$ cat config.mk
export PLATFORM = ihp-sg13g2
export DESIGN_NAME = bpm_tick_duration_gen
export DESIGN_NICKNAME = d
export VERILOG_FILES = /design/src/rtl/bpm_tick_duration_gen.sv
export SDC_FILE = /design/constraint.sdc
export NUM_CORES = 1
export LEC_CHECK = 0
export ABC_AREA = 1
export BUFFER_PORTS_ARGS = -buffer_cell sg13g2_buf_2
export CAP_MARGIN = 20
export CORE_ASPECT_RATIO = 1.25
export CORE_MARGIN = 30
export CORE_UTILIZATION = 52
export DETAILED_ROUTE_END_ITERATION = 7
export HOLD_SLACK_MARGIN = 0.05
export PLACE_DENSITY = 0.83
export SETUP_SLACK_MARGIN = 0.3
export SYNTH_ARGS = -nofsm -noshare
export SYNTH_HDL_FRONTEND = slang
export SYNTH_SLANG_ARGS = --single-unit
$ cat constraint.sdc
create_clock -name CLK -period 3.3 [get_ports CLK]
set_clock_uncertainty 0.2 [all_clocks]
set_input_delay 0.99 -clock CLK [delete_from_list [all_inputs] [get_ports CLK]]
set_output_delay 0.99 -clock CLK [all_outputs]
set_load 0.02 [all_outputs]
$ cat src/rtl/bpm_tick_duration_gen.sv
`timescale 1ns/1ps
// Tempo-to-tick phase accumulator plus a registered note-duration lookup.
// Optional BEAT output (one pulse per TICKS_PER_BEAT ticks) under `BPM_BEAT_PULSE_EN.
module bpm_tick_duration_gen #(
    parameter int unsigned CLK_HZ         = 100_000_000,
    parameter int unsigned TICKS_PER_BEAT = 512
) (
    input  logic        CLK,
    input  logic        RST_N,
    input  logic [7:0]  BPM,
    input  logic [3:0]  NOTE,
    output logic        TICK,
    output logic [15:0] DURATION
`ifdef BPM_BEAT_PULSE_EN
    ,
    output logic        BEAT
`endif
);

    // Accumulator wraps at cycles-per-minute / ticks-per-beat, so BPM/THRESHOLD ticks per cycle.
    localparam longint unsigned THRESHOLD =
        (64'(CLK_HZ) * 64'd60) / 64'(TICKS_PER_BEAT);
    localparam int ACC_W = ($clog2(THRESHOLD) > 24) ? $clog2(THRESHOLD) : 24;
    localparam int SUM_W = ACC_W + 1;
    localparam logic [SUM_W-1:0] THR = SUM_W'(THRESHOLD);

    localparam int unsigned TPB = TICKS_PER_BEAT;
    localparam logic [15:0] D_SEMIBREVE      = 16'(TPB * 4);
    localparam logic [15:0] D_DOT_MINIM      = 16'(TPB * 3);
    localparam logic [15:0] D_MINIM          = 16'(TPB * 2);
    localparam logic [15:0] D_DOT_CROTCHET   = 16'((TPB * 3) / 2);
    localparam logic [15:0] D_CROTCHET       = 16'(TPB);
    localparam logic [15:0] D_DOT_QUAVER     = 16'((TPB * 3) / 4);
    localparam logic [15:0] D_QUAVER         = 16'(TPB / 2);
    localparam logic [15:0] D_DOT_SEMIQUAVER = 16'((TPB * 3) / 8);
    localparam logic [15:0] D_SEMIQUAVER     = 16'(TPB / 4);
    localparam logic [15:0] D_DEMISEMIQUAVER = 16'(TPB / 8);
    localparam logic [15:0] D_BREVE          = 16'(TPB * 8);
    localparam logic [15:0] D_QUAVER_TRIPLET = 16'(TPB / 3);

    typedef enum logic [3:0] {
        N_SEMIBREVE      = 4'd0,
        N_DOT_MINIM      = 4'd1,
        N_MINIM          = 4'd2,
        N_DOT_CROTCHET   = 4'd3,
        N_CROTCHET       = 4'd4,
        N_DOT_QUAVER     = 4'd5,
        N_QUAVER         = 4'd6,
        N_DOT_SEMIQUAVER = 4'd7,
        N_SEMIQUAVER     = 4'd8,
        N_DEMISEMIQUAVER = 4'd9,
        N_BREVE          = 4'd10,
        N_QUAVER_TRIPLET = 4'd11
    } note_e;

    logic [ACC_W-1:0] acc_q, acc_d;
    logic             tick_q, tick_d;
    logic [15:0]      dur_q, dur_d;
    logic [SUM_W-1:0] sum;

    always_comb begin
        // NOTE: every combinational output gets a default first, so no path can infer a latch.
        sum    = SUM_W'(acc_q) + SUM_W'(BPM);
        acc_d  = sum[ACC_W-1:0];
        tick_d = 1'b0;
        if (sum >= THR) begin
            acc_d  = ACC_W'(sum - THR);
            tick_d = 1'b1;
        end
    end

    always_comb begin
        dur_d = D_CROTCHET;
        case (note_e'(NOTE))
            N_SEMIBREVE:      dur_d = D_SEMIBREVE;
            N_DOT_MINIM:      dur_d = D_DOT_MINIM;
            N_MINIM:          dur_d = D_MINIM;
            N_DOT_CROTCHET:   dur_d = D_DOT_CROTCHET;
            N_CROTCHET:       dur_d = D_CROTCHET;
            N_DOT_QUAVER:     dur_d = D_DOT_QUAVER;
            N_QUAVER:         dur_d = D_QUAVER;
            N_DOT_SEMIQUAVER: dur_d = D_DOT_SEMIQUAVER;
            N_SEMIQUAVER:     dur_d = D_SEMIQUAVER;
            N_DEMISEMIQUAVER: dur_d = D_DEMISEMIQUAVER;
            N_BREVE:          dur_d = D_BREVE;
            N_QUAVER_TRIPLET: dur_d = D_QUAVER_TRIPLET;
            default:          dur_d = D_CROTCHET;
        endcase
    end

    // NOTE: state is updated with non-blocking assignments so all flops sample the same pre-edge values.
    always_ff @(posedge CLK) begin
        if (!RST_N) begin
            acc_q  <= '0;
            tick_q <= 1'b0;
            dur_q  <= '0;
        end else begin
            acc_q  <= acc_d;
            tick_q <= tick_d;
            dur_q  <= dur_d;
        end
    end

    assign TICK     = tick_q;
    assign DURATION = dur_q;

`ifdef BPM_BEAT_PULSE_EN
    localparam int BEAT_W = (TICKS_PER_BEAT > 1) ? $clog2(TICKS_PER_BEAT) : 1;
    localparam logic [BEAT_W-1:0] BEAT_LAST = BEAT_W'(TICKS_PER_BEAT - 1);

    logic [BEAT_W-1:0] beat_cnt_q, beat_cnt_d;
    logic              beat_q, beat_d;

    // The counter advances with the tick being issued, so BEAT lands on the wrapping TICK.
    always_comb begin
        beat_cnt_d = beat_cnt_q;
        beat_d     = 1'b0;
        if (tick_d) begin
            if (beat_cnt_q == BEAT_LAST) begin
                beat_cnt_d = '0;
                beat_d     = 1'b1;
            end else begin
                beat_cnt_d = beat_cnt_q + BEAT_W'(1);
            end
        end
    end

    always_ff @(posedge CLK) begin
        if (!RST_N) begin
            beat_cnt_q <= '0;
            beat_q     <= 1'b0;
        end else begin
            beat_cnt_q <= beat_cnt_d;
            beat_q     <= beat_d;
        end
    end

    assign BEAT = beat_q;
`endif

endmodule

==> flow_summary.yaml, run 1 <==
drt:
  drt-vias-per-instance: 5.10
  route.vias.total: 2264
  drtAntennaViolNets: 0
  routedWlPerCell_um: 18.8
  detailedRoute.firstPassIterationCount: 4
  remaining_drc_errors: 0
  final_wl_um: 8340
  detail_route.iter0.violations: 170
die:
  initial_utilization: 0.526
  num_tap_cells: 0
  dieArea_um2: 21100
  num_rows: 25
  die_w_um: 136
  core_um2: 7170
  io-pin-count: 31
  floorplan.die.height_um: 155
critical_path:
  critical_path.max_fanout: 7
  worstSetupEndpointType: "flip-flop"
  timing.critical_path.arrival_ns: 3.26
  crit-reg2reg-capture: "acc_q[3]"
  reg_to_reg_startpoint: "acc_q[0]"
  worstSetupStartpointType: "primary input"
  crit_path_top_delay_cell: "sg13g2_o21ai_1"
  worst_path_dominant_cell_family: "simple AND/OR/NAND/NOR gates"
  critPathBufInv: 4
  critical_path.most_common_cell: "sg13g2_nand2_2"
  ff2ff_path_depth: 27
  slowest_delay_ns: 0.16
  timing.critical_path.from: "BPM[0]"
  timing.reg2reg.setup_slack_ns: 0.51
  worstSetupPathType: "in2reg"
  worst_ep_required_time_ns: 3.18
power:
  power.leakage_nw: 148
  p_per_area_nw_per_um2: 198
  max-vdd-ir-drop_mv: 1.73
grt:
  vias_in_the_first_global_route: 1999
  grt_util_all_layers: 0.0524
  gr_metal4_demand_resource: 0
  number_of_antenna_violations_at_the_first_check_in_global_routing: 0
  grt_start_max_net_pins: 9
  use_metal3: 0.0637
  grt_busiest_layer: "Metal2"
  grt_overflow_total: 0
  metal2_usage: 0.156
  grt_pass1_wl_um: 12200
clock_network:
  cts_htree_levels: 3
  clock_latency_reported_for_the_late_side_of_the_worst_skew_pair_ns: 0.22
  max-clock-path-buffers: 2
  tritoncts_clock_tree: "done"
  postCtsHoldBufs: 0
  tritoncts.num_buffers: 9
  cts_num_sinks: 33
  clock_tree.root_cell: "sg13g2_buf_4"
  worst_setup_hold_path_clk_slew_ns: 0.04
timing:
  layout_worst_path_cycle_share: 1.02
  finalSetupViolCount: 20
  final_max_slew_viol_count: 0
  totalNegativeSetupSlack_ns: -0.785
  timing.slew.headroom: 0.914
  rsz_0062_raised_after_global_routing: "yes"
  number_of_max_fanout_violations_in_the_final_report: 0
  final_period_minus_worst_setup_slack_ns: 3.38
  tightestPinTransition_ns: 0.216
  hold_viol: 0
  clock.fmax_mhz: 296
  final_critical_path_setup_slack_ns: -0.0785
synth:
  yosys_warnings: 4
  syn-cell-area_um2: 3770
  post_synth.cell_area_avg_um2: 13.5
  synthCells: 279
  ys_seq_elements: 33
  synth.lib_cells_used.distinct: 28
  yosysSeqAreaShare: 0.429
  post_synth_top_flop: "sg13g2_dfrbpq_1"
place:
  last_weighted_congestion_value_of_the_routability_driven_placer: 0.508
  io_buffers: 24
  dpl.cell_count: 397
  place_ws_ns: -0.262
  dp_hpwl_um: 6000
layout:
  nets: 453
  insertedDiodeCount: 0
  stdcell_count: 444
  areaGrowthSynthToFinish_pct: 42.4
  register_cell_area_after_layout_um2: 1620
  postLayoutCoreUtil: 0.749
  area_of_the_multi_input_gates_um2: 2040
  nFillCells: 311
  final_layout_size_suffix_gt1_frac: 0.245
run_status:
  violations: "setup timing"
  run_status: "finished, violations left"
flow_run:
  drv_cap: 0
min_path:
  hold_path_startpoint: "acc_q[0]"
  kind_of_path_behind_the_tightest_hold_check: "reg2reg"
  min_delay_worst_endpoint: "acc_q[0]"
  number_of_instances_on_the_worst_hold_path: 1
==> worst max-delay path by stage <==
stage | end | slack (ns) | depth (start not counted)
after global placement | acc_q[19] | -0.12 | 25
final | acc_q[3] | -0.08 | 28
after floorplan | acc_q[11] | -0.04 | 25
after CTS | acc_q[10] | 0.02 | 24
after global routing | acc_q[21] | -0.26 | 31
after detailed placement | acc_q[19] | -0.26 | 29
==> power breakdown <==
part / total [W] / switching (W) / internal [W]
logic: 0.000269 / 0.000155 / 0.000114
registers: 0.000591 / 0.00000926 / 0.000582
clock network: 0.000204 / 0.0000977 / 0.000106
total: 0.00106 / 0.000262 / 0.000801
==> logic make-up after synthesis <==
logic type	count (synthesis)	share of synthesized area
compound gates	25	0.0635
simple gates	155	0.351
xor+xnor	21	0.0809
flops	33	0.429
other cells	2	0.00385
buf+inv	43	0.0717
==> Yosys cell counts, drive strengths merged (6+ instances only) <==
cell | count | share of area
a21oi | 15 | 0.036
buf | 11 | 0.026
dfrbpq | 33 | 0.43
inv | 32 | 0.046
nand2 | 69 | 0.14
nand3 | 11 | 0.026
nor2 | 37 | 0.075
nor2b | 9 | 0.023
nor3 | 16 | 0.046
o21ai | 6 | 0.014
xnor2 | 12 | 0.046
xor2 | 9 | 0.035
==> layout make-up <==
type,count,area share
multi-input cells,201,0.381
inverters,32,0.0331
clock buffers,9,0.0243
tie cells,39,0.0528
repair buffers,123,0.201
clock inverters,7,0.00710
flip-flops and latches,33,0.301
==> what timing repair did <==
| item | CTS | global route |
|---|---|---|
| setup buffers | 10 | 21 |
| setup endpoints to repair | 24 | 24 |
| resized for setup | 24 | 25 |
| pin swaps | 9 | 23 |
==> registers in the layout, indices dropped and copies added, names as in the netlist <==
name and flops:
TICK 1, DURATION 8, acc_q 24
==> through the flow <==
stage	hold slack, ns	total power (W)	instance area [um2]
2_1_floorplan	0.0790	0.000740	4050
3_3_place_gp	0.0913	0.000807	4700
3_5_place_dp	0.110	0.000818	4700
4_1_cts	0.120	0.00104	5080
5_1_grt	0.132	0.00111	5370
6_report	0.117	0.00106	5370
==> layer usage <==
metal   wire (um)  up-vias
Metal3       2700       82
Metal4        477        2
Metal2       5150      986
Metal5         14        -
Metal1          -     1194
==> placed cells by master (no fill, tap or decap), drive strengths merged, types with 6 or more instances in the layout <==
cell | Yosys | routed
a21oi | 15 | 15
buf | 11 | 132
dfrbpq | 33 | 33
inv | 32 | 39
nand2 | 69 | 69
nand3 | 11 | 11
nor2 | 37 | 37
nor2b | 9 | 9
nor3 | 16 | 16
o21ai | 6 | 6
tiehi | 1 | 33
tielo | 1 | 6
xnor2 | 12 | 12
xor2 | 9 | 9
No activity file was read; power rests on OpenSTA's default activity.
==> run 2, diff against run 1 <==
- CORE_MARGIN: 30 -> not set
- CORE_UTILIZATION: 52 -> 45
- PLACE_DENSITY: 0.83 -> 0.74
==> flow_summary.yaml, run 2 (synthesis results as in run 1) <==
grt:
  grt_pass1_wl_um: 11600
  grt_util_all_layers: 0.0642
  vias_in_the_first_global_route: 2064
  number_of_antenna_violations_at_the_first_check_in_global_routing: 0
  grt_start_max_net_pins: 9
  grt_overflow_total: 0
layout:
  nets: 448
  nFillCells: 436
  layout.cells.most_common: "sg13g2_buf_1"
  insertedDiodeCount: 0
  max_reg_flops: 24
  layout_common_cells: "80 x sg13g2_buf_1, 49 x sg13g2_nand2_1, 37 x sg13g2_inv_1"
  postLayoutCoreUtil: 0.660
  biggest_register: "acc_q"
  final_layout_size_suffix_gt1_frac: 0.219
  areaGrowthSynthToFinish_pct: 39.7
  fin_area_um2: 5260
flow_run:
  drv_cap: 0
drt:
  drtAntennaViolNets: 0
  drt-vias-per-instance: 4.65
  routedWlPerCell_um: 16.4
  detail_route.iter0.violations: 91
  detailedRoute.firstPassIterationCount: 4
  remaining_drc_errors: 0
  final_wl_um: 7180
  route.vias.total: 2042
timing:
  finalSetupViolCount: 11
  hold_viol: 0
  tightestPinTransition_ns: 0.192
  clock.fmax_mhz: 299
  finalHoldWorstSlack_ns: 0.114
  rsz_0062_raised_after_global_routing: "yes"
  number_of_max_fanout_violations_in_the_final_report: 0
  timing.slew.headroom: 0.924
  layout_worst_path_cycle_share: 1.01
  final_max_slew_viol_count: 0
  final_period_minus_worst_setup_slack_ns: 3.34
  totalNegativeSetupSlack_ns: -0.183
  final_critical_path_setup_slack_ns: -0.0404
critical_path:
  critical_path.max_fanout: 8
  worstSetupStartpointType: "primary input"
  timing.critical_path.from: "BPM[0]"
  worstSetupPathType: "in2reg"
  timing.critical_path.arrival_ns: 3.23
  timing.reg2reg.setup_slack_ns: 0.55
  worst_ep_required_time_ns: 3.19
  ff2ff_path_depth: 25
  crit-reg2reg-capture: "acc_q[10]"
  reg_to_reg_startpoint: "acc_q[0]"
  worstSetupEndpointType: "flip-flop"
  endpoint: "acc_q[10]"
clock_network:
  cts_num_sinks: 33
  tritoncts.num_buffers: 9
  max-clock-path-buffers: 2
  clock_latency_reported_for_the_late_side_of_the_worst_skew_pair_ns: 0.22
  worst_setup_hold_path_clk_slew_ns: 0.04
  cts_htree_levels: 3
  postCtsHoldBufs: 0
  tritoncts_clock_tree: "done"
  clock_tree.root_cell: "sg13g2_buf_4"
die:
  io-pin-count: 31
  core_um2: 7970
  floorplan.die.height_um: 137
  num_tap_cells: 0
  initial_utilization: 0.473
  die_w_um: 117
  num_rows: 26
  dieArea_um2: 16000
place:
  dp_hpwl_um: 4990
  place_ws_ns: -0.229
  post_dp_cell_area_um2: 4680
  io_buffers: 24
  last_weighted_congestion_value_of_the_routability_driven_placer: 0.468
power:
  p_per_area_nw_per_um2: 199
  power.leakage_nw: 192
  max-vdd-ir-drop_mv: 1.69
min_path:
  number_of_instances_on_the_worst_hold_path: 1
  kind_of_path_behind_the_tightest_hold_check: "reg2reg"
run_status:
  run_status: "finished, violations left"
  violations: "setup timing"
==> run 2: power by group <==
| group | internal [W] | switching, W | total (W) |
|---|---|---|---|
| logic | 0.000113 | 0.000131 | 0.000244 |
| registers | 0.000582 | 0.00000977 | 0.000591 |
| clock network | 0.000106 | 0.000103 | 0.000210 |
| total | 0.000801 | 0.000244 | 0.00105 |
==> run 2: cell type report <==
type | instances | area, um2 | share of cell area
Tie cell | 39 | 283 | 0.0538
Clock buffer | 9 | 131 | 0.0248
Sequential cell | 33 | 1620 | 0.307
Clock inverter | 7 | 38.1 | 0.00724
Timing Repair Buffer | 118 | 1030 | 0.196
Multi-Input combinational cell | 201 | 1980 | 0.377
Inverter | 32 | 178 | 0.0338
==> run 2: worst min path at each step <==
stage | from | endpoint
3_3_place_gp | acc_q[0] | acc_q[0]
2_1_floorplan | acc_q[0] | acc_q[0]
5_1_grt | acc_q[0] | acc_q[0]
4_1_cts | acc_q[0] | acc_q[0]
6_report | acc_q[0] | acc_q[0]
3_5_place_dp | acc_q[0] | acc_q[0]
==> run 2: layer usage <==
layer	global-route usage	up-vias	part of all wire	routed length, um
Metal5	0	-	0	0
Metal4	0.00409	0	0.039	280
Metal3	0.0776	47	0.32	2310
Metal2	0.190	817	0.64	4590
Metal1	-	1178	-	-
==> run 2: critical path, stage by stage <==
cell and delay, ns:
sg13g2_buf_16 0.05, sg13g2_nand2_2 0.04, sg13g2_o21ai_1 0.15, sg13g2_nand2_2 0.07
sg13g2_nand3_1 0.06, sg13g2_nand3_1 0.10, sg13g2_nand2_2 0.06, sg13g2_nand2_2 0.06
sg13g2_nand2_2 0.04, sg13g2_nand2_2 0.05, sg13g2_nand2_2 0.04, sg13g2_nand4_1 0.13
sg13g2_nor3_2 0.14, sg13g2_buf_1 0.10, sg13g2_nand4_1 0.13, sg13g2_nor3_2 0.11
sg13g2_buf_2 0.11, sg13g2_nand4_1 0.13, sg13g2_nand2_1 0.09, sg13g2_nand2_2 0.07
sg13g2_nand2_2 0.05, sg13g2_nor2_2 0.05, sg13g2_nor2_2 0.10, sg13g2_buf_8 0.11
sg13g2_nand3_1 0.10, sg13g2_a21oi_1 0.11
==> run 2: stage by stage <==
step	std cells	total power (W)
5_1_grt	439	0.00111
4_1_cts	432	0.00104
3_5_place_dp	394	0.000817
2_1_floorplan	316	0.000740
3_3_place_gp	394	0.000812
6_report	439	0.00105
==> run 2: repair_timing <==
action                                  4_1_cts  5_1_grt
pin swaps                                    17       17
endpoints found under the setup margin       24       24
gates resized for setup                      23       15
hold endpoints to repair                      0        0
gates cloned                                  0        0
setup buffers                                22        7
==> run 3, diff against run 2 <==
- TNS_END_PERCENT: not set -> 5
==> flow_summary.yaml, run 3 (synthesis results as in run 1) <==
die:
  die_w_um: 117
  dieArea_um2: 16000
  num_rows: 26
  initial_utilization: 0.473
  num_tap_cells: 0
  io-pin-count: 31
  floorplan.die.height_um: 137
  core_um2: 7970
drt:
  metal3RoutedLength_um: 2340
  final_wl_um: 6810
  metal2_wirelength_um: 4330
  route.vias.total: 2019
  detailedRoute.firstPassIterationCount: 4
  detail_route.iter0.violations: 74
  remaining_drc_errors: 0
  route.metal4.wl_um: 136
  routedWlPerCell_um: 16.0
  drt-vias-per-instance: 4.75
  drtAntennaViolNets: 0
timing:
  finalHoldWorstSlack_ns: 0.111
  hold_viol: 0
  tightestPinTransition_ns: 0.183
  totalNegativeSetupSlack_ns: -0.278
  clock.fmax_mhz: 297
  final_max_slew_viol_count: 0
  final_period_minus_worst_setup_slack_ns: 3.37
  final_critical_path_setup_slack_ns: -0.0696
  rsz_0062_raised_after_global_routing: "yes"
  timing.slew.headroom: 0.927
  finalSetupViolCount: 8
  layout_worst_path_cycle_share: 1.02
  number_of_max_fanout_violations_in_the_final_report: 0
layout:
  insertedDiodeCount: 0
  biggest_register: "acc_q"
  max_reg_flops: 24
  layout_common_cells: "75 x sg13g2_buf_1, 51 x sg13g2_nand2_1, 38 x sg13g2_inv_1"
  layout.cells.most_common: "sg13g2_buf_1"
  fin_area_um2: 5090
  postLayoutCoreUtil: 0.638
  final_layout_size_suffix_gt1_frac: 0.186
  areaGrowthSynthToFinish_pct: 35.1
  nets: 434
critical_path:
  worstSetupPathType: "in2reg"
  cell_breakdown_of_the_critical_path: "buf_2 > nor2_1 > o21ai_1 > nand2_2 > nand3_1 > nand3_1 > nand2_2 > nand2_2 > nand2_2 > nand2_2 > nand2_2 > nand4_1 > nor3_2 > nand4_1 > nor3_2 > nand3_1 > nor2_2 > nand3_1 > nand2_2 > nor2_2 > nor2_2 > buf_8 > nand3_1 > a21o_1"
  worst_ep_required_time_ns: 3.21
  slowest_delay_ns: 0.19
  worstSetupStartpointType: "primary input"
  worstSetupEndpointType: "flip-flop"
  crit_path_top_delay_cell: "sg13g2_nand4_1"
  timing.critical_path.arrival_ns: 3.28
  critical_path.most_common_cell: "sg13g2_nand2_2"
  critical_path.max_fanout: 8
grt:
  grt_util_all_layers: 0.0594
  vias_in_the_first_global_route: 1976
  grt_overflow_total: 0
  grt_start_max_net_pins: 9
  grt_pass1_wl_um: 10800
  number_of_antenna_violations_at_the_first_check_in_global_routing: 0
run_status:
  violations: "setup timing"
  run_status: "finished, violations left"
clock_network:
  clock_tree.root_cell: "sg13g2_buf_4"
  postCtsHoldBufs: 0
  max-clock-path-buffers: 2
  worst_setup_hold_path_clk_slew_ns: 0.04
  clock_latency_reported_for_the_late_side_of_the_worst_skew_pair_ns: 0.22
  tritoncts.num_buffers: 9
  tritoncts_clock_tree: "done"
  cts_htree_levels: 3
  cts_num_sinks: 33
place:
  dp_hpwl_um: 5140
  io_buffers: 24
  post_dp_cell_area_um2: 4670
  last_weighted_congestion_value_of_the_routability_driven_placer: 0.485
power:
  p_per_area_nw_per_um2: 202
  max-vdd-ir-drop_mv: 1.70
  totalPowerFinal_w: 0.00103
  power.leakage_nw: 204
min_path:
  kind_of_path_behind_the_tightest_hold_check: "reg2reg"
flow_run:
  drv_cap: 0
run 3: cell count changes in the layout (fill, tap and decap cells not counted):
cell,delta
sg13g2_a21oi_1,+2
sg13g2_a21oi_2,-2
sg13g2_buf_1,-5
sg13g2_buf_2,-7
sg13g2_buf_8,-2
sg13g2_inv_1,+1
sg13g2_inv_2,-1
sg13g2_nand2_1,+2
sg13g2_nand2_2,-2
sg13g2_nor2_1,+4
sg13g2_nor2_2,-4
sg13g2_nor3_1,-1
sg13g2_nor3_2,+1
run 3: power by group:
group	internal, W	total, W	switching [W]
registers	0.000582	0.000590	0.00000862
logic	0.000105	0.000231	0.000125
clock network	0.000106	0.000208	0.000102
total	0.000793	0.00103	0.000236
run 3: what timing repair did:
item	in CTS	in global routing
pin swaps	4	19
resized for setup	7	20
setup buffers	2	11
endpoints found under the setup margin	24	24
gates cloned	0	0
run 3: critical path: cells and delay by family:
family | cells | cell delay (ns)
and+or+nand+nor | 20 | 1.85
buffers and inverters | 2 | 0.17
AOI/OAI and AO/OA | 2 | 0.27
run 3: metal layers:
metal	track usage	part of all wire	vias up
Metal1	-	-	1156
Metal2	0.170	0.64	831
Metal3	0.0793	0.34	32
Metal4	0	0.020	0
Metal5	0	0	-
run 3: final timing paths:
check	from	end	slack, ns	cells past startpoint
worst min register to register	acc_q[0]	acc_q[0]	0.11	1
worst min-delay path	acc_q[0]	acc_q[0]	0.11	1
worst max register to register	acc_q[0]	acc_q[11]	0.52	23
worst max-delay path	BPM[1]	acc_q[11]	-0.07	24
run 3: cell type report:
| cell class | count | area (um2) |
|---|---|---|
| Timing Repair Buffer | 104 | 887 |
| Clock buffer | 9 | 131 |
| Multi-Input combinational cell | 201 | 1960 |
| Fill cell | 432 | 2880 |
| Sequential cell | 33 | 1620 |
| Inverter | 32 | 176 |
| Clock inverter | 7 | 38.1 |
| Tie cell | 39 | 283 |
run 3: stage by stage:
stage / worst slack, ns / cells
6_report: -0.0696 / 425
5_1_grt: -0.302 / 425
4_1_cts: 0.0238 / 414
3_5_place_dp: -0.214 / 396
3_3_place_gp: -0.128 / 396
2_1_floorplan: -0.0404 / 316
